### src/rtl/alu_seq_pkg.sv
// -----------------------------------------------------------------------------
// alu_seq_pkg
// Shared definitions for the ALU operation sequencer:
//   - FSM state encodings (IDLE/LOAD/WAIT/HOLD/DONE; 5..7 are illegal)
//   - ALU in_sel constants (persist / load / reset)
//   - one-hot ALU operation constants OP_6..OP_0
//   - pick_highest(): one-hot of the highest set bit of a vector
// No ports; imported by alu_seq_picker and alu_op_sequencer.
// -----------------------------------------------------------------------------
package alu_seq_pkg;

    // Widest op vector supported by the selector (rd_idx is 3 bits wide).
    localparam int MAX_OPS = 8;

    typedef enum logic [2:0] {
        ST_IDLE = 3'd0,
        ST_LOAD = 3'd1,
        ST_WAIT = 3'd2,
        ST_HOLD = 3'd3,
        ST_DONE = 3'd4
    } state_e;

    localparam logic [2:0] SEL_PERSIST = 3'b100;
    localparam logic [2:0] SEL_LOAD    = 3'b010;
    localparam logic [2:0] SEL_RESET   = 3'b001;

    localparam logic [6:0] OP_6 = 7'b1000000;
    localparam logic [6:0] OP_5 = 7'b0100000;
    localparam logic [6:0] OP_4 = 7'b0010000;
    localparam logic [6:0] OP_3 = 7'b0001000;
    localparam logic [6:0] OP_2 = 7'b0000100;
    localparam logic [6:0] OP_1 = 7'b0000010;
    localparam logic [6:0] OP_0 = 7'b0000001;

    // One-hot of the most significant set bit; all-zero input gives zero.
    function automatic logic [MAX_OPS-1:0] pick_highest(input logic [MAX_OPS-1:0] vec);
        logic [MAX_OPS-1:0] result;
        logic               found;
        result = '0;
        found  = 1'b0;
        for (int i = MAX_OPS - 1; i >= 0; i--) begin
            if (!found && vec[i]) begin
                result[i] = 1'b1;
                found     = 1'b1;
            end
        end
        return result;
    endfunction

endpackage

### src/rtl/alu_seq_picker.sv
// -----------------------------------------------------------------------------
// alu_seq_picker
// Combinational highest-set-bit selector over NOPS bits (NOPS <= MAX_OPS).
// Ports:
//   vec    in  NOPS  candidate operation bits
//   onehot out NOPS  one-hot of the highest set bit of vec (zero if vec==0)
// -----------------------------------------------------------------------------
module alu_seq_picker
    import alu_seq_pkg::*;
#(
    parameter int NOPS = 7
) (
    input  logic [NOPS-1:0] vec,
    output logic [NOPS-1:0] onehot
);

    logic [MAX_OPS-1:0] vec_ext_s;
    logic [MAX_OPS-1:0] pick_ext_s;

    // Zero-extend to the selector width, pick, then narrow back.
    always_comb begin
        vec_ext_s            = '0;
        vec_ext_s[NOPS-1:0]  = vec;
        pick_ext_s           = pick_highest(vec_ext_s);
        onehot               = pick_ext_s[NOPS-1:0];
    end

endmodule

### src/rtl/alu_op_sequencer.sv
// -----------------------------------------------------------------------------
// alu_op_sequencer
// On-chip initiator for the 8-bit ALU: loads two operands, then walks the
// set bits of op_mask from MSB to LSB, waits ALU_LAT cycles per op, captures
// alu_out and offers it on a valid/ready result channel.
//
// Ports:
//   clk, rst (async, active-low)
//   start, abort, num1_in, num2_in, op_mask    control / sequence setup
//   alu_out                                   ALU result input
//   on, in_sel, num1, num2, out_sel           ALU drive (registered)
//   res_valid, res_ready, res_data, res_op    result channel
//   busy, done, state                         status
// Optional (macro ALU_SEQ_RESULT_BUF_EN):
//   rd_idx in 3 / rd_data out W : read port of a per-op result buffer
// All outputs except rd_data come straight from flops.
// -----------------------------------------------------------------------------
module alu_op_sequencer
    import alu_seq_pkg::*;
#(
    parameter int ALU_LAT = 1,
    parameter int W       = 8,
    parameter int NOPS    = 7
) (
    input  logic            clk,
    input  logic            rst,
    input  logic            start,
    input  logic            abort,
    input  logic [W-1:0]    num1_in,
    input  logic [W-1:0]    num2_in,
    input  logic [NOPS-1:0] op_mask,
    input  logic [W-1:0]    alu_out,
    output logic            on,
    output logic [2:0]      in_sel,
    output logic [W-1:0]    num1,
    output logic [W-1:0]    num2,
    output logic [NOPS-1:0] out_sel,
    output logic            res_valid,
    input  logic            res_ready,
    output logic [W-1:0]    res_data,
    output logic [NOPS-1:0] res_op,
    output logic            busy,
    output logic            done,
    output logic [2:0]      state
`ifdef ALU_SEQ_RESULT_BUF_EN
    ,
    input  logic [2:0]      rd_idx,
    output logic [W-1:0]    rd_data
`endif
);

    localparam int CW = (ALU_LAT < 2) ? 1 : $clog2(ALU_LAT + 1);

    state_e          state_r,     state_nxt_s;
    logic [NOPS-1:0] pending_r,   pending_nxt_s;
    logic [CW-1:0]   cnt_r,       cnt_nxt_s;
    logic [W-1:0]    num1_r,      num1_nxt_s;
    logic [W-1:0]    num2_r,      num2_nxt_s;
    logic            on_r,        on_nxt_s;
    logic [2:0]      in_sel_r,    in_sel_nxt_s;
    logic [NOPS-1:0] out_sel_r,   out_sel_nxt_s;
    logic            res_valid_r, res_valid_nxt_s;
    logic [W-1:0]    res_data_r,  res_data_nxt_s;
    logic [NOPS-1:0] res_op_r,    res_op_nxt_s;
    logic            busy_r,      busy_nxt_s;
    logic            done_r,      done_nxt_s;

    logic [NOPS-1:0] first_s;
    logic [NOPS-1:0] remain_s;
    logic [NOPS-1:0] next_s;
    logic            recover_s;
    logic            capture_s;
    logic            start_acc_s;

    // Ops still to run once the op currently on out_sel is retired.
    assign remain_s    = pending_r & ~out_sel_r;
    assign capture_s   = (state_r == ST_WAIT) && (cnt_r <= CW'(1));
    assign start_acc_s = (state_r == ST_IDLE) && start;
    // Abort in a live state, or an illegal encoding, drops back to IDLE.
    assign recover_s   = (abort && (state_r != ST_IDLE)) || (state_r > ST_DONE);

    alu_seq_picker #(.NOPS(NOPS)) u_pick_first (
        .vec    (pending_r),
        .onehot (first_s)
    );

    alu_seq_picker #(.NOPS(NOPS)) u_pick_next (
        .vec    (remain_s),
        .onehot (next_s)
    );

    // Next-state and next-output computation for every registered output.
    always_comb begin
        state_nxt_s     = state_r;
        pending_nxt_s   = pending_r;
        cnt_nxt_s       = cnt_r;
        num1_nxt_s      = num1_r;
        num2_nxt_s      = num2_r;
        on_nxt_s        = on_r;
        in_sel_nxt_s    = in_sel_r;
        out_sel_nxt_s   = out_sel_r;
        res_valid_nxt_s = res_valid_r;
        res_data_nxt_s  = res_data_r;
        res_op_nxt_s    = res_op_r;
        done_nxt_s      = 1'b0;

        if (recover_s) begin
            // Reset values everywhere except the operand registers.
            state_nxt_s     = ST_IDLE;
            pending_nxt_s   = '0;
            cnt_nxt_s       = '0;
            on_nxt_s        = 1'b0;
            in_sel_nxt_s    = SEL_RESET;
            out_sel_nxt_s   = '0;
            res_valid_nxt_s = 1'b0;
            res_data_nxt_s  = '0;
            res_op_nxt_s    = '0;
        end else begin
            case (state_r)
                ST_IDLE: begin
                    if (start_acc_s && (op_mask != '0)) begin
                        num1_nxt_s    = num1_in;
                        num2_nxt_s    = num2_in;
                        pending_nxt_s = op_mask;
                        on_nxt_s      = 1'b1;
                        in_sel_nxt_s  = SEL_LOAD;
                        out_sel_nxt_s = '0;
                        state_nxt_s   = ST_LOAD;
                    end else if (start_acc_s) begin
                        // Empty mask: straight to the end-of-sequence pulse.
                        on_nxt_s      = 1'b0;
                        in_sel_nxt_s  = SEL_RESET;
                        out_sel_nxt_s = '0;
                        done_nxt_s    = 1'b1;
                        state_nxt_s   = ST_DONE;
                    end else begin
                        state_nxt_s   = ST_IDLE;
                    end
                end
                ST_LOAD: begin
                    on_nxt_s      = 1'b1;
                    in_sel_nxt_s  = SEL_PERSIST;
                    out_sel_nxt_s = first_s;
                    cnt_nxt_s     = CW'(ALU_LAT);
                    state_nxt_s   = ST_WAIT;
                end
                ST_WAIT: begin
                    if (capture_s) begin
                        res_data_nxt_s  = alu_out;
                        res_op_nxt_s    = out_sel_r;
                        res_valid_nxt_s = 1'b1;
                        state_nxt_s     = ST_HOLD;
                    end else begin
                        cnt_nxt_s       = cnt_r - CW'(1);
                    end
                end
                ST_HOLD: begin
                    if (res_ready && (next_s != '0)) begin
                        res_valid_nxt_s = 1'b0;
                        pending_nxt_s   = remain_s;
                        out_sel_nxt_s   = next_s;
                        cnt_nxt_s       = CW'(ALU_LAT);
                        state_nxt_s     = ST_WAIT;
                    end else if (res_ready) begin
                        res_valid_nxt_s = 1'b0;
                        pending_nxt_s   = remain_s;
                        on_nxt_s        = 1'b0;
                        in_sel_nxt_s    = SEL_RESET;
                        out_sel_nxt_s   = '0;
                        done_nxt_s      = 1'b1;
                        state_nxt_s     = ST_DONE;
                    end else begin
                        state_nxt_s     = ST_HOLD;
                    end
                end
                ST_DONE: begin
                    state_nxt_s = ST_IDLE;
                end
                default: begin
                    state_nxt_s = ST_IDLE;
                end
            endcase
        end

        busy_nxt_s = (state_nxt_s != ST_IDLE);
    end

    // FSM state register.
    always_ff @(posedge clk or negedge rst) begin
        if (!rst) begin
            state_r <= ST_IDLE;
        end else begin
            state_r <= state_nxt_s;
        end
    end

    // Datapath and output registers.
    always_ff @(posedge clk or negedge rst) begin
        if (!rst) begin
            pending_r   <= '0;
            cnt_r       <= '0;
            num1_r      <= '0;
            num2_r      <= '0;
            on_r        <= 1'b0;
            in_sel_r    <= SEL_RESET;
            out_sel_r   <= '0;
            res_valid_r <= 1'b0;
            res_data_r  <= '0;
            res_op_r    <= '0;
            busy_r      <= 1'b0;
            done_r      <= 1'b0;
        end else begin
            pending_r   <= pending_nxt_s;
            cnt_r       <= cnt_nxt_s;
            num1_r      <= num1_nxt_s;
            num2_r      <= num2_nxt_s;
            on_r        <= on_nxt_s;
            in_sel_r    <= in_sel_nxt_s;
            out_sel_r   <= out_sel_nxt_s;
            res_valid_r <= res_valid_nxt_s;
            res_data_r  <= res_data_nxt_s;
            res_op_r    <= res_op_nxt_s;
            busy_r      <= busy_nxt_s;
            done_r      <= done_nxt_s;
        end
    end

    assign state     = state_r;
    assign on        = on_r;
    assign in_sel    = in_sel_r;
    assign num1      = num1_r;
    assign num2      = num2_r;
    assign out_sel   = out_sel_r;
    assign res_valid = res_valid_r;
    assign res_data  = res_data_r;
    assign res_op    = res_op_r;
    assign busy      = busy_r;
    assign done      = done_r;

`ifdef ALU_SEQ_RESULT_BUF_EN
    logic [W-1:0] buf_r [NOPS];

    // Per-op result buffer: cleared at start, written on each capture.
    always_ff @(posedge clk or negedge rst) begin
        if (!rst) begin
            for (int i = 0; i < NOPS; i++) begin
                buf_r[i] <= '0;
            end
        end else if (start_acc_s) begin
            for (int i = 0; i < NOPS; i++) begin
                buf_r[i] <= '0;
            end
        end else if (capture_s && !abort) begin
            for (int i = 0; i < NOPS; i++) begin
                if (out_sel_r[i]) begin
                    buf_r[i] <= alu_out;
                end else begin
                    buf_r[i] <= buf_r[i];
                end
            end
        end else begin
            for (int i = 0; i < NOPS; i++) begin
                buf_r[i] <= buf_r[i];
            end
        end
    end

    // Combinational read; indices without an entry return zero.
    always_comb begin
        rd_data = '0;
        for (int i = 0; i < NOPS; i++) begin
            if (rd_idx == 3'(i)) begin
                rd_data = buf_r[i];
            end else begin
                rd_data = rd_data;
            end
        end
    end
`endif

endmodule

### config.mk
export PLATFORM = ihp-sg13g2
export DESIGN_NAME = alu_op_sequencer
export DESIGN_NICKNAME = d
export VERILOG_FILES = /design/src/rtl/alu_seq_pkg.sv /design/src/rtl/alu_seq_picker.sv /design/src/rtl/alu_op_sequencer.sv
export SDC_FILE = /design/constraint.sdc
export NUM_CORES = 1
export LEC_CHECK = 0
export ABC_AREA = 1
export BUFFER_PORTS_ARGS = -buffer_cell sg13g2_buf_4
export CORE_AREA = 18 18 159 162
export DETAILED_ROUTE_END_ITERATION = 10
export DIE_AREA = 0 0 177 180
export SYNTH_ARGS = -nofsm -noshare
export SYNTH_HDL_FRONTEND = slang
export SYNTH_HIERARCHICAL = 1
export SYNTH_SLANG_ARGS = --single-unit
export TNS_END_PERCENT = 50
### constraint.sdc
create_clock -name clk -period 1.2 [get_ports clk]
set_input_delay 0.12 -clock clk [delete_from_list [all_inputs] [get_ports clk]]
set_output_delay 0.12 -clock clk [all_outputs]
set_load 0.05 [all_outputs]
==> key figures <==
Route
  – TritonRoute pass-1 iters: 4
  – Avg WL per Cell: 24.14 um
  – Iteration-0 DRC Markers: 98
  – Via Count: 2437
  – DRC: 0
  – Routed WL: 11060 um
  – Routed Antenna Nets: 0
  – Drt via density: 5.321

Placed design
  – # port buffers: 83
  – Hpwl dp: 9094 um
  – Gpl congestion: 0.4874
  – Placed Area: 6416 um2
  – Place WS: -0.07050 ns
  – Cells after DPL: 429

Clocking
  – CTS tree: done
  – Worst-path clk slew: 0.03 ns
  – Skew-Pair Late Insertion Delay: 0.18 ns
  – Hold_buf cts: 0
  – Clock root buffer: buf_8
  – CTS Buffer Depth: 2
  – CTS buffer count: 9
  – H-tree depth: 3
  – Clk sink count: 54

Synth
  – Sequential-to-total area share from yosys stat: 54.00%
  – Yosys warnings: 5
  – Count leader, synth: dfrbpq_1
  – Post-synth top cells: dfrbpq_1, nor2_1, inv_1
  – Register bit count reported by yosys: 54
  – Synth Instances: 310
  – Main area contributors after synthesis: dfrbpq_1, nor2_1, mux2_1, nand2_1, nor2b_1
  – Proportion of netlist area held by the largest area contributor: 54.00%
  – Syn_nets: 346
  – Cell Area, Synth: 4899 um2
  – Top_reg_cell synth: dfrbpq_1
  – Avg Cell Area, Syn: 15.80 um2
  – Leading area contributor after synthesis: dfrbpq_1
  – Yosys cell types: 23

Die
  – Core area: 19670 um2
  – Row cnt: 37
  – Initial core utilization: 24.91%
  – Tapcell Cnt: 0
  – Die X-Extent: 177 um
  – I/O pin cnt: 84
  – Die Ht: 180 um
  – Die area: 31860 um2

GRT
  – All-Layer GR Usage: 4.668%
  – First-pass GRT wire length: 16920 um
  – Total grt overflow: 0
  – Pin count of the biggest net entering global routing: 9
  – Vias in the first global route: 2562
  – Initial antenna violation count: 0

Finish
  – Filler cells: 1284
  – Layout area overhead: 39.67%
  – Share of layout cells above drive strength 1: 32.31%
  – Post-layout util: 34.78%
  – Nets@finish: 489
  – Ant diodes: 0
  – Final instance count without filler cells: 458
  – Post-Layout Inst Area: 6842 um2

Worst hold path
  – Hold path endpoint: res_data[1]$_DFFE_PN0P_
  – Hold_sp: alu_out[1]
  – Hold depth: 3
  – Worst Hold Class: in -> reg

Pwr
  – Gate power share: 45.4%
  – Int Pwr: 5.697 mW
  – Lkg Pwr: 848.9 nW
  – Maximum VDD drop: 10170 uV
  – Sw Share: 34.50%
  – Switching pwr: 3.001 mW
  – Seq pwr share: 42.6%
  – Overall Power: 8.699 mW
  – Clock Power Share: 12.0%
  – Pwr per Cell Area: 1271 nW/um2

STA
  – Slew Limit Headroom: 89.55%
  – Maximum operating frequency: 818.8 MHz
  – Unrepaired setup endpoints after global routing: yes
  – Max-fanout violation count: 0
  – Endpoints failing hold: 0
  – Crit path time final: 1.221 ns
  – Fin crit share: 101.8%
  – Fin worst setup slack: -0.02132 ns
  – Clk_skew: 0.003945 ns
  – Setup violators final: 4
  – Max-slew violation count: 0
  – Slew of the pin with the lowest slew margin: 0.2621 ns

Worst setup path
  – Worst-case reg-to-reg path depth: 12
  – Critical path class: reg -> reg
  – Crit. End Element: flop
  – Worst reg2reg startpoint: pending_r[6]$_DFFE_PN0P_
  – CP max stage cell: dfrbpq_2
  – Reg2reg end: out_sel[4]$_DFFE_PN0P_
  – WP data arrival: 1.28 ns
  – FF-to-FF setup slack: -0.02 ns
  – Max FO, Critical Path: 5
  – CP required: 1.26 ns
  – CP peak stage delay: 0.18 ns
  – Critical path cell sequence: nor2b_2 -> nor2_2 -> nand3_1 -> nor3_2 -> nor2_1 -> nand2_1 -> nor2_2 -> nand2b_2 -> buf_2 -> nor2b_1 -> a21oi_1 -> nand2_1
  – Critical path startpoint category: flop

Outcome
  – Status: complete, but fails checks
  – Failing checks: setup timing

Job
  – Maximum Capacitance Violations: 0
==> layout make-up <==
class / instances / area [um2] / share of cell area, %
sequential: 54 / 2664 / 38.93
timing repair buffer: 141 / 1720 / 25.14
clock buffer: 14 / 248.6 / 3.633
inverter: 41 / 235.9 / 3.447
clock inverter: 2 / 10.89 / 0.1591
multi-input combinational: 206 / 1963 / 28.69
==> critical path: cells and delay by family (launching register included) <==
family	cells	cell delay, ns
compound gates	1	0.04
simple gates	10	0.80
buf+inv	1	0.10
flops	1	0.18
==> worst max-delay path by stage <==
| stage | depth (start not counted) | slack, ns | end | start |
|---|---|---|---|---|
| floorplan | 9 | 0.003 | pending_r[0]$_DFFE_PN0P_ | state[1]$_DFF_PN0_ |
| global placement | 11 | -0.006 | in_sel[0]$_DFFE_PN1P_ | pending_r[3]$_DFFE_PN0P_ |
| detailed placement | 11 | -0.07 | in_sel[0]$_DFFE_PN1P_ | pending_r[4]$_DFFE_PN0P_ |
| CTS | 12 | -0.009 | out_sel[4]$_DFFE_PN0P_ | pending_r[3]$_DFFE_PN0P_ |
| global route | 12 | -0.12 | busy$_DFF_PN0_ | pending_r[5]$_DFFE_PN0P_ |
| finish | 12 | -0.02 | out_sel[4]$_DFFE_PN0P_ | pending_r[6]$_DFFE_PN0P_ |
==> flip-flops by register name (all words and copies together) (netlist names) <==
register / cells
state: 2
num2: 8
res_op: 7
num1: 8
on: 1
pending_r: 7
res_data: 8
res_valid: 1
out_sel: 7
done: 1
in_sel: 3
busy: 1
==> per-layer routing <==
metal   global-route usage, %  part of all wire, %  vias to the layer above  routed length [um]
Metal4                      0                  2.0                        0                 221
Metal1                      -                    -                     1323                   -
Metal5                      0                    0                        -                   0
Metal3                  7.424                   45                       43                4969
Metal2                  11.66                   53                     1071                5866
==> cell families after synthesis <==
group | share of synthesized area [%]
DFF | 54.00
and+or+nand+nor | 27.70
buffers and inverters | 6.667
AOI/OAI and AO/OA | 5.701
muxes | 5.926
==> metrics by stage <==
| step | setup TNS [ns] | hold slack, ns |
|---|---|---|
| global placement | -0.01829 | 0.2840 |
| finish | -0.04266 | 0.1100 |
| global route | -0.8849 | 0.1049 |
| detailed placement | -0.3025 | 0.2816 |
| floorplan | 0 | 0.2170 |
| CTS | -0.01942 | 0.1015 |
==> timing repair <==
action,in CTS,in global routing
pin swaps,0,6
setup endpoints to repair,7,34
setup buffers,2,11
gates resized for setup,5,14
==> layout by cell type (no fill, tap or decap), drive strengths merged <==
cell type	instances
nor3	16
nor2	57
a21oi	8
nor2b	24
o21ai	18
nand3	21
nand2b	2
inv	43
nand2	38
dfrbpq	54
a22oi	4
buf	155
nor4	2
mux2	16
==> power groups by stage <==
stage               clock (mW)  combinational, mW  sequential, mW
detailed placement           0               3.80            3.72
floorplan                    0               1.50            4.61
global placement             0               3.77            3.71
finish                    1.05               3.95            3.70
global route              1.14               4.27            3.77
CTS                       1.08               3.85            3.71
Power figures use the tool's default switching activity.
